<file path="src/rtl/lynx_bfm_pkg.sv">
// Flit layout shared by the traffic source and the node sink: src | dst | id | data counter.
// Field positions are derived from the flit width and the node address width.
package lynx_bfm_pkg;

  localparam int MAX_W = 64;
  localparam int ID_W  = 8;

  typedef logic [MAX_W-1:0] wide_flit_t;

  typedef enum logic [1:0] {
    ST_IDLE,
    ST_SEND,
    ST_GAP,
    ST_DONE
  } tpg_state_t;

  function automatic int calc_dw(input int width, input int na);
    return width - 2 * na - ID_W;
  endfunction

  // LSB positions of each field
  function automatic int data_pos();
    return 0;
  endfunction

  function automatic int id_pos(input int width, input int na);
    return calc_dw(width, na);
  endfunction

  function automatic int dst_pos(input int width, input int na);
    return id_pos(width, na) + ID_W;
  endfunction

  function automatic int src_pos(input int width, input int na);
    return dst_pos(width, na) + na;
  endfunction

  function automatic wide_flit_t pack_flit(input int width, input int na,
                                           input logic [31:0] src,
                                           input logic [31:0] dst,
                                           input logic [ID_W-1:0] id,
                                           input wide_flit_t data);
    wide_flit_t m_na;
    wide_flit_t m_dw;
    wide_flit_t f;
    m_na = (wide_flit_t'(1) << na) - wide_flit_t'(1);
    m_dw = (wide_flit_t'(1) << calc_dw(width, na)) - wide_flit_t'(1);
    f = ((data & m_dw) << data_pos())
      | (wide_flit_t'(id) << id_pos(width, na))
      | ((wide_flit_t'(dst) & m_na) << dst_pos(width, na))
      | ((wide_flit_t'(src) & m_na) << src_pos(width, na));
    return f;
  endfunction

endpackage

</file>
<file path="src/rtl/tpg_source_dest_sel.sv">
// Round-robin destination register: walks all node indices in order, never selecting NODE.
module tpg_dest_sel #(
  parameter int N    = 16,
  parameter int NA   = 4,
  parameter int NODE = 0
) (
  input  logic          clk,
  input  logic          rst,
  input  logic          i_advance,
  input  logic          i_reload,
  output logic [NA-1:0] o_dest
);

  localparam int FIRST = (NODE + 1) % N;

  logic [NA-1:0] r_dest;

  function automatic logic [NA-1:0] step(input logic [NA-1:0] d);
    int n;
    n = (int'(d) + 1) % N;
    if (n == NODE) n = (n + 1) % N;
    return NA'(n);
  endfunction

  always_ff @(posedge clk) begin
    if (rst || i_reload) begin
      r_dest <= NA'(FIRST);
    end else if (i_advance) begin
      r_dest <= step(r_dest);
    end
  end

  assign o_dest = r_dest;

endmodule

</file>
<file path="src/rtl/tpg_source.sv">
// Traffic pattern generator: on start, injects NUM_PKTS single-flit packets over valid/ready,
// optionally spaced by GAP idle cycles, then holds done until the next start.
module tpg_source
  import lynx_bfm_pkg::*;
#(
  parameter int WIDTH        = 32,
  parameter int N            = 16,
  parameter int N_ADDR_WIDTH = $clog2(N),
  parameter int NODE         = 0,
  parameter int DEST_MODE    = 0,
  parameter int DEST         = 15,
  parameter int NUM_PKTS     = 16,
  parameter int GAP          = 0
) (
  input  logic             clk,
  input  logic             rst,
  input  logic             start,
  output logic [WIDTH-1:0] data_out,
  output logic             valid_out,
  input  logic             ready_in,
  output logic             done,
  output logic [15:0]      sent_cnt
);

  localparam int NA     = N_ADDR_WIDTH;
  localparam int DW_RAW = calc_dw(WIDTH, NA);
  localparam int DW     = (DW_RAW < 1) ? 1 : DW_RAW;
  localparam int GW     = (GAP > 1) ? $clog2(GAP) : 1;

  if (DW_RAW < 1) begin : g_bad_width
    $error("tpg_source: WIDTH too small for src/dst/id/data layout");
  end
  if (N < 2) begin : g_bad_n
    $error("tpg_source: N must be at least 2");
  end
  if (NUM_PKTS < 1) begin : g_bad_pkts
    $error("tpg_source: NUM_PKTS must be at least 1");
  end
  if (DEST_MODE == 0 && DEST == NODE) begin : g_bad_dest
    $error("tpg_source: fixed DEST must differ from NODE");
  end

  tpg_state_t     r_state;
  tpg_state_t     w_state_nxt;
  logic [7:0]     r_id;
  logic [DW-1:0]  r_data;
  logic [15:0]    r_sent;
  logic [GW-1:0]  r_gap;
  logic [NA-1:0]  w_dest;
  logic           w_accept;
  logic           w_run_start;
  logic           w_last;

  assign w_last = (r_sent == 16'(NUM_PKTS - 1));

  always_comb begin
    w_state_nxt = r_state;
    w_accept    = 1'b0;
    w_run_start = 1'b0;
    case (r_state)
      ST_IDLE, ST_DONE: begin
        if (start) begin
          w_state_nxt = ST_SEND;
          w_run_start = 1'b1;
        end
      end
      ST_SEND: begin
        if (ready_in) begin
          w_accept = 1'b1;
          if (w_last)        w_state_nxt = ST_DONE;
          else if (GAP == 0) w_state_nxt = ST_SEND;
          else               w_state_nxt = ST_GAP;
        end
      end
      ST_GAP: begin
        if (r_gap == GW'(GAP - 1)) w_state_nxt = ST_SEND;
      end
      default: w_state_nxt = ST_IDLE;
    endcase
  end

  always_ff @(posedge clk) begin
    if (rst) begin
      r_state <= ST_IDLE;
      r_id    <= '0;
      r_data  <= '0;
      r_sent  <= '0;
      r_gap   <= '0;
    end else begin
      r_state <= w_state_nxt;
      if (w_run_start) begin
        r_id   <= '0;
        r_data <= '0;
        r_sent <= '0;
      end else if (w_accept) begin
        r_id   <= r_id + 8'd1;
        r_data <= r_data + DW'(1);
        r_sent <= r_sent + 16'd1;
      end
      if (r_state == ST_GAP) r_gap <= r_gap + GW'(1);
      else                   r_gap <= '0;
    end
  end

  if (DEST_MODE == 1) begin : g_rr
    tpg_dest_sel #(
      .N    (N),
      .NA   (NA),
      .NODE (NODE)
    ) u_dest (
      .clk       (clk),
      .rst       (rst),
      .i_advance (w_accept),
      .i_reload  (w_run_start),
      .o_dest    (w_dest)
    );
  end else begin : g_fixed
    assign w_dest = NA'(DEST);
  end

  // Flit is built from the live counters; they only move on accept, so it holds during stalls.
  assign valid_out = (r_state == ST_SEND);
  assign data_out  = valid_out
                   ? WIDTH'(pack_flit(WIDTH, NA, 32'(NODE), 32'(w_dest), r_id, wide_flit_t'(r_data)))
                   : '0;
  assign done      = (r_state == ST_DONE);
  assign sent_cnt  = r_sent;

endmodule

</file>
<file path="config.mk">
export PLATFORM = asap7
export DESIGN_NAME = tpg_source
export DESIGN_NICKNAME = d
export VERILOG_FILES = /design/src/rtl/lynx_bfm_pkg.sv /design/src/rtl/tpg_source_dest_sel.sv /design/src/rtl/tpg_source.sv
export SDC_FILE = /design/constraint.sdc
export NUM_CORES = 1
export LEC_CHECK = 0
export ABC_CLOCK_PERIOD_IN_PS = 195
export BUFFER_PORTS_ARGS = -buffer_cell BUFx4_ASAP7_75t_R
export CORE_MARGIN = 1.5
export CORE_UTILIZATION = 50
export CORNER = BC
export DETAILED_ROUTE_END_ITERATION = 7
export MAX_ROUTING_LAYER = M5
export PLACE_DENSITY = 0.84
export SYNTH_ARGS = -nofsm -noshare
export SYNTH_HDL_FRONTEND = slang
export SYNTH_SLANG_ARGS = --single-unit
</file>
<file path="constraint.sdc">
# times in ps, capacitances in fF
create_clock -name clk -period 195 [get_ports clk]
set_clock_uncertainty 10 [all_clocks]
set_input_delay 29.25 -clock clk [delete_from_list [all_inputs] [get_ports clk]]
set_output_delay 29.25 -clock clk [all_outputs]
set_load 2 [all_outputs]
</file>
<file path="asap7_excerpts/config.mk">
# From asap7/config.mk (excerpt)
# A value set with ?= is a default, which the design's own settings replace.
export DONT_USE_CELLS          = *x1p*_ASAP7* *xp*_ASAP7*
export DONT_USE_CELLS          += SDF* ICG*
export MIN_ROUTING_LAYER       ?= M2
export MIN_CLK_ROUTING_LAYER   ?= M4
export MAX_ROUTING_LAYER       ?= M7
</file>
<file path="asap7_excerpts/tech.lef">
# From asap7/lef/asap7_tech_1x_201209.lef (excerpt)
LAYER M1
  TYPE ROUTING ;
  DIRECTION VERTICAL ;
  PITCH 0.036 ;
  WIDTH 0.018 ;
END M1
LAYER M2
  TYPE ROUTING ;
  DIRECTION HORIZONTAL ;
  WIDTH 0.018 ;
  PITCH 0.045 0.036 ;
END M2
LAYER M3
  TYPE ROUTING ;
  DIRECTION VERTICAL ;
  PITCH 0.036 ;
  WIDTH 0.018 ;
END M3
LAYER M4
  TYPE ROUTING ;
  DIRECTION HORIZONTAL ;
  PITCH 0.048 ;
  WIDTH 0.024 ;
END M4
LAYER M5
  TYPE ROUTING ;
  DIRECTION VERTICAL ;
  PITCH 0.048 ;
  WIDTH 0.024 ;
END M5
LAYER M6
  TYPE ROUTING ;
  DIRECTION HORIZONTAL ;
  PITCH 0.064 ;
  WIDTH 0.032 ;
END M6
LAYER M7
  TYPE ROUTING ;
  DIRECTION VERTICAL ;
  PITCH 0.064 ;
  WIDTH 0.032 ;
  TYPE ROUTING ;
  DIRECTION VERTICAL ;
END M7
# From asap7/lef/asap7sc7p5t_28_R_1x_220121a.lef (excerpt)
SITE asap7sc7p5t
  CLASS CORE ;
  SIZE 0.054 BY 0.270 ;
END asap7sc7p5t
</file>
<file path="asap7_excerpts/setRC.tcl">
# From asap7/setRC.tcl (excerpt)
# Resistance in kohm and capacitance in fF, per um of wire. Final timing uses extracted values instead.
set_layer_rc -layer M2 -resistance 4.62311E-02 -capacitance 1.84542E-01
set_layer_rc -layer M3 -resistance 3.63251E-02 -capacitance 1.53955E-01
set_layer_rc -layer M4 -resistance 2.03083E-02 -capacitance 1.89434E-01
set_layer_rc -layer M5 -resistance 1.93005E-02 -capacitance 1.71593E-01
set_layer_rc -layer M6 -resistance 1.18619E-02 -capacitance 1.76146E-01
set_layer_rc -layer M7 -resistance 1.25311E-02 -capacitance 1.47030E-01
set_wire_rc -signal -resistance 3.23151E-02 -capacitance 1.73323E-01
set_wire_rc -clock -resistance 5.13971E-02 -capacitance 1.44549E-01
</file>
<file path="asap7_excerpts/cells.lib">
/* An excerpt, not the whole library; the values are those that the flow read. It holds, for a
   selection of cell families, the type with the most total area after synthesis (run 1). It also
   covers part of the worst setup path after layout (run 1). Delay tables are given for some arcs of
   that path. The other tables are samples, cut to their first index points. Units and nominal
   conditions, the same in each file, are given once. Everything else is left out. */
/* asap7/lib/NLDM/asap7sc7p5t_INVBUF_RVT_FF_nldm_220122.lib.gz */
library (asap7sc7p5t_INVBUF_RVT_FF_nldm_211120) {
  delay_model : table_lookup;
  capacitive_load_unit (1,ff);
  leakage_power_unit : "1pW";
  time_unit : "1ps";
  voltage_unit : "1V";
  input_threshold_pct_fall : 50;
  input_threshold_pct_rise : 50;
  nom_temperature : 0;
  nom_voltage : 0.77;
  output_threshold_pct_fall : 50;
  output_threshold_pct_rise : 50;
  slew_lower_threshold_pct_fall : 10;
  slew_lower_threshold_pct_rise : 10;
  slew_upper_threshold_pct_fall : 90;
  slew_upper_threshold_pct_rise : 90;
  operating_conditions (PVT_0P77V_0C) {
    process : 1;
    temperature : 0;
    voltage : 0.77;
  }
  lu_table_template (delay_template_7x7_x1) {
    variable_1 : input_net_transition;
    variable_2 : total_output_net_capacitance;
  }
  cell (BUFx6f_ASAP7_75t_R) {
    area : 0.1458;
    pin (Y) {
      direction : output;
      function : "A";
      timing () {
        related_pin : "A";
        timing_sense : positive_unate;
        timing_type : combinational;
        cell_fall (delay_template_7x7_x1) {
          index_1 ("5, 10, 20, 40, 80, 160, 320");
          index_2 ("2.88, 5.76, 11.52, 23.04, 46.08, 92.16, 184.32");
          values ( \
            "11.6621, 13.293, 16.0337, 20.8956, 30.1405, 48.369, 84.7359", \
            "13.3651, 14.9841, 17.745, 22.5971, 31.841, 50.0699, 86.4332", \
            "16.4406, 18.0847, 20.795, 25.6444, 34.9128, 53.1437, 89.5148", \
            "20.8547, 22.59, 25.426, 30.38, 39.6808, 57.9089, 94.2168", \
            "27.0463, 28.9333, 31.9833, 37.1106, 46.4456, 64.7215, 101.006", \
            "35.7222, 37.8226, 41.1084, 46.4533, 55.8543, 74.0139, 110.301", \
            "48.2373, 50.5824, 54.2681, 60.1279, 69.7688, 87.9994, 124.265" \
          );
        }
      }
    }
    pin (A) {
      direction : input;
      capacitance : 1.33316;
      rise_capacitance : 1.33316;
      fall_capacitance : 1.32962;
    }
  }
}
/* asap7/lib/NLDM/asap7sc7p5t_SIMPLE_RVT_FF_nldm_211120.lib.gz */
library (asap7sc7p5t_SIMPLE_RVT_FF_nldm_250407) {
  lu_table_template (delay_template_7x7) {
    variable_1 : input_net_transition;
    variable_2 : total_output_net_capacitance;
  }
  cell (NOR2x1_ASAP7_75t_R) {
    area : 0.08748;
    cell_leakage_power : 45.8729;
    leakage_power () {
      value : 45.8729;
    }
    pin (Y) {
      direction : output;
      function : "(!A * !B)";
      timing () {
        related_pin : "B";
        timing_sense : negative_unate;
        timing_type : combinational;
        cell_fall (delay_template_7x7) {
          index_1 ("5, 10, 20, 40, 80, 160, 320");
          index_2 ("0.72, 1.44, 2.88, 5.76, 11.52, 23.04, 46.08");
          values ( \
            "5.76459, 7.58798, 11.061, 17.8188, 31.1867, 57.8425, 111.108", \
            "7.09374, 9.07232, 12.5792, 19.3799, 32.7821, 59.4597, 112.744", \
            "8.81029, 11.4265, 15.6103, 22.5113, 35.9617, 62.696, 115.993", \
            "11.1162, 14.5169, 20.0074, 28.5541, 42.3803, 69.1332, 122.453", \
            "14.1667, 18.6409, 25.8586, 37.1815, 54.4579, 82.1005, 135.469", \
            "18.2503, 24.149, 33.5791, 48.4299, 71.3225, 106.142, 161.47", \
            "23.5388, 31.4111, 43.8414, 63.4648, 93.5587, 139.744, 209.659" \
          );
        }
      }
    }
    pin (A) {
      direction : input;
      capacitance : 1.08944;
      rise_capacitance : 1.05275;
      fall_capacitance : 1.08944;
    }
    pin (B) {
      direction : input;
      capacitance : 1.10419;
      rise_capacitance : 1.10419;
      fall_capacitance : 1.10223;
    }
  }
  cell (OR4x1_ASAP7_75t_R) {
    area : 0.10206;
    cell_leakage_power : 68.2901;
    leakage_power () {
      value : 68.2901;
    }
    pin (Y) {
      direction : output;
      function : "(A) + (B) + (C) + (D)";
    }
    pin (A) {
      direction : input;
      capacitance : 0.65693;
      rise_capacitance : 0.65693;
      fall_capacitance : 0.65538;
    }
    pin (B) {
      direction : input;
      capacitance : 0.613645;
      rise_capacitance : 0.602144;
      fall_capacitance : 0.613645;
    }
    pin (C) {
      direction : input;
      capacitance : 0.612334;
      rise_capacitance : 0.599666;
      fall_capacitance : 0.612334;
    }
    pin (D) {
      direction : input;
      capacitance : 0.630443;
      rise_capacitance : 0.61667;
      fall_capacitance : 0.630443;
    }
  }
  cell (XNOR2x2_ASAP7_75t_R) {
    area : 0.16038;
    cell_leakage_power : 154.365;
    leakage_power () {
      value : 154.365;
    }
    pin (Y) {
      direction : output;
      function : "(A * B) + (!A * !B)";
    }
    pin (A) {
      direction : input;
      capacitance : 1.08224;
      rise_capacitance : 1.07583;
      fall_capacitance : 1.08224;
    }
    pin (B) {
      direction : input;
      capacitance : 1.01434;
      rise_capacitance : 1.01434;
      fall_capacitance : 0.918217;
    }
  }
}
/* asap7/lib/NLDM/asap7sc7p5t_SEQ_RVT_FF_nldm_220123.lib */
library (asap7sc7p5t_SEQ_RVT_FF_nldm_220123) {
  power_lut_template (passive_power_template_7x1) {
    variable_1 : input_transition_time;
  }
  cell (DFFHQNx1_ASAP7_75t_R) {
    area : 0.2916;
    leakage_power () {
      value : 150.698;
    }
    pin (QN) {
      direction : output;
      function : "IQN";
    }
    pin (CLK) {
      direction : input;
      capacitance : 0.52201;
      rise_capacitance : 0.517449;
      fall_capacitance : 0.52201;
      internal_power () {
        when : "(!D * !QN)";
        fall_power (passive_power_template_7x1) {
          index_1 ("5, 10");
          values ( \
            "0.729938, 0.724046" \
          );
        }
      }
    }
    pin (D) {
      direction : input;
      capacitance : 0.62135;
      rise_capacitance : 0.62135;
      fall_capacitance : 0.619256;
    }
    ff (IQN,IQNN) {
      clocked_on : "CLK";
      next_state : "!D";
    }
  }
}
</file>
* Cells and area after synthesis (run 1), for the excerpt's cell types
** Instances and area
- DFFHQNx1 :: number 43, total area 12.539 sq um
- NOR2x1 :: number 27, total area 2.362 sq um
- OR4x1 :: number 18, total area 1.837 sq um
- XNOR2x2 :: number 11, total area 1.764 sq um
- BUFx6f :: number 1, total area 0.146 sq um
- other types (25) :: number 156, total area 14.303 sq um
- total :: number 256, total area 32.951 sq um

* Cell delays on the worst setup path of the routed design (run 1)
With extracted wires. A load is pins plus wire; the timer also models wire resistance, so a delay can differ from the table's value at that load.
** Start of the path
- Kind :: reg2out
- Launch clock arrival :: 40.0 ps
** Arc by arc
- DFFHQNx1 :: pins CLK->QN, edge in and out rise->fall, input wire delay 0.0 ps, input transition 28.5 ps, fanout 2, output load 2.26 fF, arc delay 44.9 ps, arrival at the output 84.9 ps
- BUFx6f :: pins A->Y, edge in and out fall->fall, input wire delay 0.3 ps, input transition 22.2 ps, fanout 2, output load 3.09 fF, arc delay 17.0 ps, arrival at the output 102.1 ps
- NAND2x2 :: pins B->Y, edge in and out fall->rise, input wire delay 0.3 ps, input transition 6.6 ps, fanout 6, output load 8.39 fF, arc delay 16.1 ps, arrival at the output 118.5 ps
- BUFx6f :: pins A->Y, edge in and out rise->rise, input wire delay 0.6 ps, input transition 32.2 ps, fanout 8, output load 14.25 fF, arc delay 22.8 ps, arrival at the output 141.8 ps
- NOR2x1 :: pins B->Y, edge in and out rise->fall, input wire delay 1.9 ps, input transition 20.0 ps, fanout 1, output load 1.17 fF, arc delay 10.4 ps, arrival at the output 154.1 ps
- BUFx4f :: pins A->Y, edge in and out fall->fall, input wire delay 0.1 ps, input transition 11.3 ps, fanout 1, output load 2.20 fF, arc delay 14.3 ps, arrival at the output 168.6 ps
** At the end point
- Arrival :: 168.8 ps
- Data required time :: 155.8 ps
- Path slack :: -13.0 ps

==> impl_metrics.json, run 1 <==
{
  "synth_cells": 256,
  "ys_ff_latch": 43,
  "yosysSeqAreaShare_pct": 38.1,
  "clk_path_buf_depth": 2,
  "cts.sinks": 43,
  "r2r-end": "r_data[11]$_SDFFE_PP0P_",
  "port_buffers": 49,
  "io_pins": 54,
  "setup_slack_ps": -13.0,
  "r2r_setup_slack_ps": -8,
  "yosysUniqueCellTypes": 30,
  "grt_start_max_net_pins": 22,
  "holdPathEnd": "r_state[0]$_SDFFE_PP0P_",
  "num_rows": 29,
  "area_delta_synth_final_pct": 42.3,
  "reg2reg_from": "r_state[1]$_SDFFE_PP0P_",
  "vias_per_cell": 6.34,
  "grt-ovfl-total": 0,
  "relSlewSlack_pct": 83.9,
  "setup_viol": 39,
  "p_switching_mw": 0.168,
  "stdcell_count": 423,
  "synth_area_per_cell_um2": 0.129,
  "dp_cells": 393,
  "drc": 0,
  "num_antenna_cells": 0,
  "max_freq_mhz": 4810,
  "cts_tree": "built",
  "drt-pass1-iter-count": 3,
  "num_vias": 2683,
  "ant_nets": 0,
  "hold_depth": 3,
  "cts_made_buffers": 5,
  "cellLeakagePower_nw": 36.3,
  "hp-start": "rst",
  "nFillCells": 294,
  "cap_violations": 0,
  "clk_latency_ps": 40,
  "crit_required_ps": 156,
  "place_ws_ps": -10.8,
  "slew_violations": 0,
  "power_density_mw_per_mm2": 13300,
  "arrival_ps": 169,
  "power_frac_clock_pct": 27.9,
  "die_h_um": 11.1,
  "violations": "negative setup slack",
  "die_width_um": 11.1,
  "cp-end-kind": "primary output",
  "core_um2": 63.4,
  "fin_crit_ps": 208,
  "dp_hpwl_um": 530,
  "peakVddDrop_uv": 4340,
  "nets": 368,
  "ff_latch_area_um2": 12.5,
  "drive_gt1_share_pct": 51.2,
  "die_area_um2": 124,
  "drt-initial-drc-count": 27,
  "grt_setup_unrepaired": "true",
  "clk_pin_slew_ps": 29,
  "start_util_pct": 52.0,
  "gp_congestion": 0.596,
  "multi_input_area_um2": 18.5,
  "power_frac_comb_pct": 17.9,
  "worstSetupStartpointType": "flop",
  "track_usage_pct": 9.06,
  "p_int_mw": 0.454,
  "clockRootBuffer": "BUFx2",
  "p_seq_share_pct": 54.3,
  "reg2reg_depth": 7,
  "grt_first_pass_wirelength_um": 1150,
  "critPathKind": "reg -> out",
  "synth_area_um2": 33.0,
  "worstMarginPinSlew_ps": 51.4,
  "hold_violations": 0,
  "wl_per_cell_um": 1.73,
  "period_share_pct": 107,
  "grt_pass1_vias": 2580,
  "crit_fanout": 8,
  "swShare_pct": 27.0,
  "hold_path.class": "in -> reg",
  "h-tree-depth": 2,
  "ys_warn_count": 1,
  "finalWirelength_um": 730,
  "outcome": "finished with violations"
}
-- logic make-up (layout without fill, tap and decap cells) --
group / Yosys count / after routing / share of synthesized area, %
flip-flops: 43 / 43 / 38.1
AND/OR/NAND/NOR: 126 / 126 / 36.0
other: 1 / 4 / 0.133
AO/OA/AOI/OAI: 25 / 25 / 8.89
buffers and inverters: 42 / 148 / 7.65
XOR/XNOR: 19 / 19 / 9.29
-- placed cells by master, fill, tap and decap left out, types with 2 or more instances in the layout --
cell / count
AOI21x1: 3
INVx1: 22
NOR2x2: 10
NOR2x1: 17
NOR3x1: 2
AND4x1: 2
OAI21x1: 15
OR2x2: 4
AND3x1: 20
OR4x1: 18
BUFx4f: 11
OA211x2: 3
OR4x2: 2
TIELOx1: 4
BUFx2: 7
OR3x1: 16
BUFx3: 52
AO21x1: 2
OR3x2: 2
XNOR2x2: 11
OR5x1: 5
DFFHQNx1: 43
AND2x2: 16
BUFx6f: 22
XOR2x2: 7
NAND2x1: 7
BUFx4: 33
OR3x4: 2
-- what timing repair did --
| item | CTS | global route |
|---|---|---|
| endpoints found under the setup margin | 35 | 48 |
| resized for setup | 35 | 19 |
| hold endpoints to repair | 2 | 0 |
| cloned | 1 | 0 |
| hold buffers | 1 | 0 |
| setup buffers | 9 | 11 |
| pin swaps | 13 | 22 |
-- final cells by class --
| class | instances | area share (%) |
|---|---|---|
| clock buffer | 8 | 1.43 |
| inverter | 23 | 2.27 |
| multi-input combinational | 170 | 39.5 |
| sequential | 43 | 26.7 |
| tap | 58 | 3.61 |
| tie | 4 | 0.373 |
| timing repair buffer | 117 | 26.1 |
-- synth_stat cells (all sizes together) --
cell    number  area [µm²]
AND2        17        1.55
AND3        20        1.75
AND4         2       0.204
AO21         2       0.175
AOI21        3       0.350
AOI221       1       0.204
BUF         19        1.47
DFFHQN      43        12.5
INV         23        1.05
NAND2        8       0.700
NOR2        27        2.36
NOR3         2       0.321
OA21         1       0.102
OA211        3       0.350
OAI21       15        1.75
OR2          4       0.350
OR3         20        1.84
OR4         20        2.07
OR5          6       0.714
TIELO        1      0.0437
XNOR2       12        1.94
XOR2         7        1.12
-- worst max-delay path: stages (launching register included) --
cell and delay (ps):
DFFHQNx1 45, BUFx6f 17, NAND2x2 16, BUFx6f 23, NOR2x1 10, BUFx4f 14
-- state kept, by name, summed over array words and instances (netlist names) --
name	count
r_id	8
r_state	2
sent_cnt	16
r_data	16
r_gap	1
-- how the worst max path moves through the flow --
stage | start | to | slack (ps) | depth (start not counted)
2_1_floorplan | sent_cnt[0]$_SDFFE_PP0P_ | sent_cnt[10]$_SDFFE_PP0P_ | -9 | 5
3_3_place_gp | ready_in | r_data[11]$_SDFFE_PP0P_ | -6 | 7
3_5_place_dp | ready_in | r_data[9]$_SDFFE_PP0P_ | -11 | 7
4_1_cts | r_state[1]$_SDFFE_PP0P_ | data_out[3] | -12 | 5
5_1_grt | r_state[1]$_SDFFE_PP0P_ | data_out[1] | -20 | 5
6_report | r_state[1]$_SDFFE_PP0P_ | data_out[19] | -13 | 5
-- layer usage --
layer	global-route usage [%]	routed length, µm	share of wire [%]
M2	14.9	278	38
M6	-	0	0
M3	14.3	366	50
M5	1.95	25	3.4
M7	-	0	0
M4	2.53	59	8.1
-- metrics by stage --
step                setup TNS [ps]  hold WS (ps)  power (mW)  area (µm²)  util (%)
detailed placement           -78.9          28.0       0.436        42.7      67.3
global route                  -607          2.60       0.635        46.9      74.0
finish                        -322          5.21       0.622        46.9      74.0
global placement             -53.8          27.6       0.436        42.7      67.3
CTS                           -273          4.09       0.609        45.3      71.5
floorplan                    -29.3          15.6       0.414        33.2         -
-- power groups by stage --
stage	clock network, mW	registers [mW]	logic (mW)
3_5_place_dp	0	0.352	0.0845
3_3_place_gp	0	0.352	0.0838
4_1_cts	0.173	0.337	0.0993
2_1_floorplan	0	0.350	0.0635
5_1_grt	0.182	0.338	0.115
6_report	0.173	0.338	0.111
No activity file was read; power rests on OpenSTA's default activity.
==> run 2: changes to the inputs <==
ABC_AREA = 1   (was default)
CORE_UTILIZATION = 52   (was 50)
CTS_BUF_LIST = BUFx16f_ASAP7_75t_R   (was default)
PLACE_DENSITY = 0.85   (was 0.84)
==> run 2 against run 1 <==
Fmax rose by 4.8%. Hold slack got worse by 4.2 ps. Critical path type unchanged. Synthesized cell count increased by 29%. Highest routed layer unchanged. The run still ends with negative setup slack unresolved. Final cell count up 9.0%.
==> impl_metrics.json, run 2 <==
{
  "period_share_pct": 102,
  "crit_fanout": 8,
  "yosysMostFrequentCell": "NOR2x1",
  "arrival_ps": 159,
  "reg2reg_from": "r_state[0]$_SDFFE_PP0P_",
  "final_common_cell": "NOR2x1",
  "cp-endpoint": "data_out[1]",
  "cts_tree": "built",
  "num_rows": 32,
  "num_antenna_cells": 0,
  "clk_latency_ps": 32,
  "place_ws_ps": 0.156,
  "synth_flop_cell": "DFFHQNx1",
  "grt_start_max_net_pins": 29,
  "power_density_mw_per_mm2": 19000,
  "synth_cells": 331,
  "cts.sinks": 43,
  "grt-ovfl-total": 0,
  "drt-initial-drc-count": 30,
  "num_vias": 2769,
  "crit_chain": "INVx8 > NAND2x2 > BUFx6f > NOR2x1 > BUFx4f",
  "start_util_pct": 53.2,
  "synth_area_leaders": "DFFHQNx1 (31%), NOR2x1 (16%), NAND2x1 (6.3%), OAI21x1 (5.8%), INVx1 (4.5%)",
  "final_cell_mix": "NOR2x1 (57), INVx1 (41), DFFHQNx1 (41)",
  "worstSetupStartpointType": "flop",
  "relSlewSlack_pct": 80.1,
  "ys_warn_count": 1,
  "track_usage_pct": 8.95,
  "hp-start": "rst",
  "synth_area_per_cell_um2": 0.122,
  "yosysUniqueCellTypes": 32,
  "swShare_pct": 30.2,
  "drt-pass1-iter-count": 2,
  "setup_slack_ps": -3.55,
  "fin_crit_ps": 199,
  "cp-end-kind": "primary output",
  "wl_per_cell_um": 1.61,
  "final_area_um2": 52.1,
  "max_stage_delay_ps": 51,
  "die_area_um2": 140,
  "critical_path.top_delay_family": "flip-flops",
  "nets": 400,
  "drive_gt1_share_pct": 40.3,
  "clk_path_buf_depth": 2,
  "setup_viol": 23,
  "crit_required_ps": 156,
  "crit_buf_inv": 3,
  "dp_hpwl_um": 563,
  "crit_slowest_cell": "DFFHQNx2",
  "r2r-end": "r_data[13]$_SDFFE_PP0P_",
  "worstSetupStartpoint": "r_state[0]$_SDFFE_PP0P_",
  "synth_top_area_share_pct": 31.0,
  "slew_violations": 0,
  "vias_per_cell": 6.01,
  "h-tree-depth": 2,
  "async_reset_ff_share_pct": 0,
  "grt_first_pass_wirelength_um": 1250,
  "synth_area_um2": 40.4,
  "clockRootBuffer": "BUFx16f",
  "gp_congestion": 0.573,
  "worstMarginPinSlew_ps": 63.6,
  "p_int_mw": 0.691,
  "critPathKind": "reg -> out",
  "reg2reg_depth": 8,
  "placed_area_um2": 46.8,
  "r2r_setup_slack_ps": 5,
  "io_pins": 54,
  "cap_violations": 0,
  "synth_common_cells": "NOR2x1 (73), DFFHQNx1 (43), INVx1 (42)",
  "path_depth": 5,
  "max_freq_mhz": 5040,
  "core_um2": 76.0,
  "outcome": "finished with violations",
  "p_switching_mw": 0.298,
  "power_frac_comb_pct": 25.5,
  "peakVddDrop_uv": 6560,
  "ys_ff_latch": 43,
  "clk_pin_slew_ps": 9,
  "violations": "negative setup slack",
  "die_width_um": 11.8,
  "p_seq_share_pct": 36.1,
  "die_h_um": 11.8,
  "ant_nets": 0,
  "yosysTopAreaCell": "DFFHQNx1",
  "cellLeakagePower_nw": 34.1,
  "hold_violations": 0,
  "grt_setup_unrepaired": "true",
  "grt_pass1_vias": 2737,
  "drc": 0,
  "area_delta_synth_final_pct": 29.0,
  "hold_path.class": "in -> reg",
  "power_frac_clock_pct": 38.4,
  "finalWirelength_um": 744,
  "port_buffers": 49,
  "cts_made_buffers": 5,
  "yosysSeqAreaShare_pct": 31.0
}
[run 2: worst reg2reg max path: stages, from the launching register on]
cell,delay [ps]
DFFHQNx2,52
INVx8,9
BUFx3,15
NAND3x2,8
BUFx6f,18
NOR3x1,28
NAND2x1,14
AND2x2,19
NOR2x1,8
[run 2: cells by family (layout without fill, tap and decap cells)]
| kind of cell | Yosys count | count (layout) | share of synthesized area [%] |
|---|---|---|---|
| buf+inv | 64 | 127 | 9.99 |
| flops | 43 | 43 | 31.0 |
| simple gates | 173 | 173 | 44.6 |
| compound gates | 49 | 49 | 13.9 |
| xor+xnor | 1 | 1 | 0.433 |
| other cells | 1 | 4 | 0.108 |
[run 2: timing repair]
action                                  4_1_cts  5_1_grt
cloned                                        3        0
hold endpoints to repair                      0        0
pin swaps                                     1        2
endpoints found under the setup margin       29       34
setup buffers                                 7        2
hold buffers                                  0        0
resized for setup                            59       27
[run 2: power groups by stage]
| stage | registers, mW | clock network [mW] | logic, mW |
|---|---|---|---|
| after floorplan | 0.360 | 0 | 0.171 |
| after global placement | 0.368 | 0 | 0.179 |
| after detailed placement | 0.368 | 0 | 0.181 |
| after CTS | 0.357 | 0.382 | 0.242 |
| after global routing | 0.357 | 0.393 | 0.262 |
| final | 0.357 | 0.380 | 0.252 |
[run 2: final cells by class]
cell class              count  area, µm²
clock buffers               5       1.60
clock inverters             3      0.190
fillers                   354       23.9
inverters                  45       2.22
multi-input cells         223       24.8
flip-flops and latches     43       12.6
well taps                  64       1.87
tie cells                   4      0.175
repair buffers             74       8.72
[run 2: routing by layer]
metal | wire length [µm] | vias up | global-route usage [%]
M1 | - | 1138 | -
M2 | 289 | 1478 | 15.6
M3 | 359 | 129 | 13.3
M4 | 74 | 24 | 2.75
M5 | 21 | 0 | 1.91
M6 | 0 | 0 | -
M7 | 0 | - | -
[run 2: how the worst min path moves through the flow]
| stage | to | depth (start not counted) | slack (ps) |
|---|---|---|---|
| 2_1_floorplan | r_state[0]$_SDFFE_PP0P_ | 1 | 14 |
| 3_3_place_gp | r_id[3]$_SDFFE_PP0P_ | 1 | 31 |
| 3_5_place_dp | r_id[3]$_SDFFE_PP0P_ | 1 | 30 |
| 4_1_cts | r_state[0]$_SDFFE_PP0P_ | 2 | 0.2 |
| 5_1_grt | r_state[0]$_SDFFE_PP0P_ | 2 | 0.6 |
| 6_report | r_state[0]$_SDFFE_PP0P_ | 2 | 1 |
[run 2: per-stage QoR]
stage	utilization, %	hold WS, ps	std cells	setup TNS, ps	power [mW]
6_report	68.6	1.03	461	-32.4	0.989
3_3_place_gp	61.5	31.0	441	0	0.547
4_1_cts	66.9	0.203	459	-51.9	0.981
5_1_grt	68.6	0.553	461	-153	1.01
2_1_floorplan	-	14.0	334	0	0.530
3_5_place_dp	61.5	30.4	441	0	0.549
==> run 3: changes to the inputs <==
CELL_PAD_IN_SITES_DETAIL_PLACEMENT = 0   (was default)
CELL_PAD_IN_SITES_GLOBAL_PLACEMENT = 1   (was default)
CORE_UTILIZATION = 40   (was 52)
PLACE_DENSITY = 0.84   (was 0.85)
==> run 3 against run 2 <==
The run still ends with negative setup slack unresolved. Sequential share of layout area is 0.10 points higher. Hold slack better by 10 ps. Non-clock buffer count stayed put. Final cell count is 1.7% higher. Global-route usage is 1.9 points lower. First-iteration DRC count is 20% lower. Via count is 3.9% lower. Cell area is 0.42% lower. Clock power is 2% lower. Sequential power hardly changed. Die area is 22% higher. Routed wire length is 2.0% lower. Critical path type unchanged. Critical endpoint is now data_out[21]. Largest cell class unchanged.
==> impl_metrics.json, run 3 (synthesis results as in run 2) <==
{
  "outcome": "finished with violations",
  "violations": "negative setup slack",
  "wl_per_cell_um": 1.55,
  "critPathKind": "reg -> out",
  "drive_gt1_share_pct": 38.8,
  "clk_path_buf_depth": 2,
  "final_area_um2": 51.9,
  "hold_violations": 0,
  "port_buffers": 49,
  "cts.sinks": 43,
  "gp_congestion": 0.555,
  "cellLeakagePower_nw": 33.4,
  "p_seq_share_pct": 37.2,
  "cts_made_buffers": 5,
  "die_h_um": 13.1,
  "arrival_ps": 161,
  "drc": 0,
  "dp_cells": 453,
  "clk_latency_ps": 32,
  "power_frac_comb_pct": 24.2,
  "cap_violations": 0,
  "num_antenna_cells": 0,
  "drt-initial-drc-count": 24,
  "clockRootBuffer": "BUFx16f",
  "max_freq_mhz": 4990,
  "num_rows": 36,
  "period_share_pct": 103,
  "die_area_um2": 170,
  "finalWirelength_um": 729,
  "slew_violations": 0,
  "cp-end-kind": "primary output",
  "nets": 400,
  "power_frac_clock_pct": 38.6,
  "vias_per_cell": 5.67,
  "setup_slack_ps": -5.22,
  "stdcell_count": 469,
  "grt-ovfl-total": 0,
  "relSlewSlack_pct": 84.5,
  "ant_nets": 0,
  "setup_viol": 29,
  "worstMarginPinSlew_ps": 49.5,
  "num_vias": 2660,
  "die_width_um": 13.1,
  "crit_required_ps": 156,
  "final_common_cell": "NOR2x1",
  "grt_setup_unrepaired": "true",
  "cts_tree": "built",
  "grt_first_pass_wirelength_um": 1180,
  "fin_crit_ps": 200,
  "placed_area_um2": 47.5,
  "area_delta_synth_final_pct": 28.4,
  "worstSetupStartpointType": "flop",
  "clk_pin_slew_ps": 9,
  "track_usage_pct": 7.08,
  "h-tree-depth": 2,
  "drt-pass1-iter-count": 4,
  "dp_hpwl_um": 588,
  "hold_path.class": "in -> reg",
  "grt_pass1_vias": 2618,
  "io_pins": 54,
  "start_util_pct": 41.6,
  "peakVddDrop_uv": 6260,
  "core_um2": 97.1,
  "p_switching_mw": 0.283,
  "crit_fanout": 8,
  "p_int_mw": 0.682,
  "power_density_mw_per_mm2": 18600,
  "grt_start_max_net_pins": 13,
  "final_cell_mix": "NOR2x1 (59), INVx1 (44), DFFHQNx1 (41)",
  "swShare_pct": 29.3
}
==> run 3: cell types whose count changed in the layout (fill, tap and decap cells not counted), moves of 2 or more <==
cell    before  now
NOR2x1      57   59
BUFx4       20   25
NOR2x2      28   26
BUFx6f      26   22
INVx1       41   44
BUFx3       18   15
==> run 3: cell type report <==
class,instances,area [µm²]
Inverter,45,2.13
Sequential cell,43,12.6
Clock buffer,5,1.60
Tap cell,72,2.10
Tie cell,4,0.175
Clock inverter,3,0.146
Timing Repair Buffer,74,8.57
Multi-Input combinational cell,223,24.6
Fill cell,515,45.2
==> run 3: per-layer routing <==
metal  routed length [µm]  share of wire, %  GRT usage, %  vias to the layer above
M2                    320                44          13.2                     1385
M7                      0                 0             -                        -
M5                     20               2.7          1.41                        0
M6                      0                 0             -                        0
M4                     53               7.3          1.90                       28
M1                      -                 -             -                     1139
M3                    334                46          10.1                      108
==> run 3: final timing paths <==
| check | start | endpoint | slack (ps) | cells after the start |
|---|---|---|---|---|
| setup reg to reg | r_state[0]$_SDFFE_PP0P_ | r_data[13]$_SDFFE_PP0P_ | 2 | 8 |
| setup / recovery | r_state[0]$_SDFFE_PP0P_ | data_out[21] | -5 | 5 |
| hold / removal | rst | r_state[0]$_SDFFE_PP0P_ | 11 | 3 |
| hold reg to reg | r_id[3]$_SDFFE_PP0P_ | r_id[3]$_SDFFE_PP0P_ | 30 | 1 |
==> run 3: power groups by stage <==
stage               clock network [mW]  logic [mW]  registers (mW)
CTS                              0.377       0.222           0.359
finish                           0.372       0.233           0.359
detailed placement                   0       0.195           0.366
global placement                     0       0.193           0.365
floorplan                            0       0.171           0.360
global route                     0.386       0.244           0.359
==> run 3: critical path, stage by stage, from the launching register on <==
cell	delay, ps
DFFHQNx2	51
INVx8	7
NAND2x2	20
BUFx6f	23
NOR2x1	10
BUFx4f	15
==> run 3: timing repair <==
item / 4_1_cts / 5_1_grt
setup buffers: 3 / 2
resized for setup: 38 / 27
setup endpoints to repair: 29 / 35
pin swaps: 1 / 2
hold buffers: 1 / 0
hold endpoints to repair: 1 / 0
cloned: 2 / 0
==> run 3: through the flow <==
stage	hold WS, ps	TNS (ps)	util, %	setup slack [ps]	power (mW)
4_1_cts	11.2	-55.3	52.1	-3.74	0.958
3_3_place_gp	30.7	0	48.9	9.82	0.559
6_report	11.2	-84.9	53.5	-5.22	0.965
5_1_grt	11.6	-223	53.5	-9.90	0.989
3_5_place_dp	30.7	0	48.9	7.60	0.560
2_1_floorplan	14.0	0	-	16.4	0.530
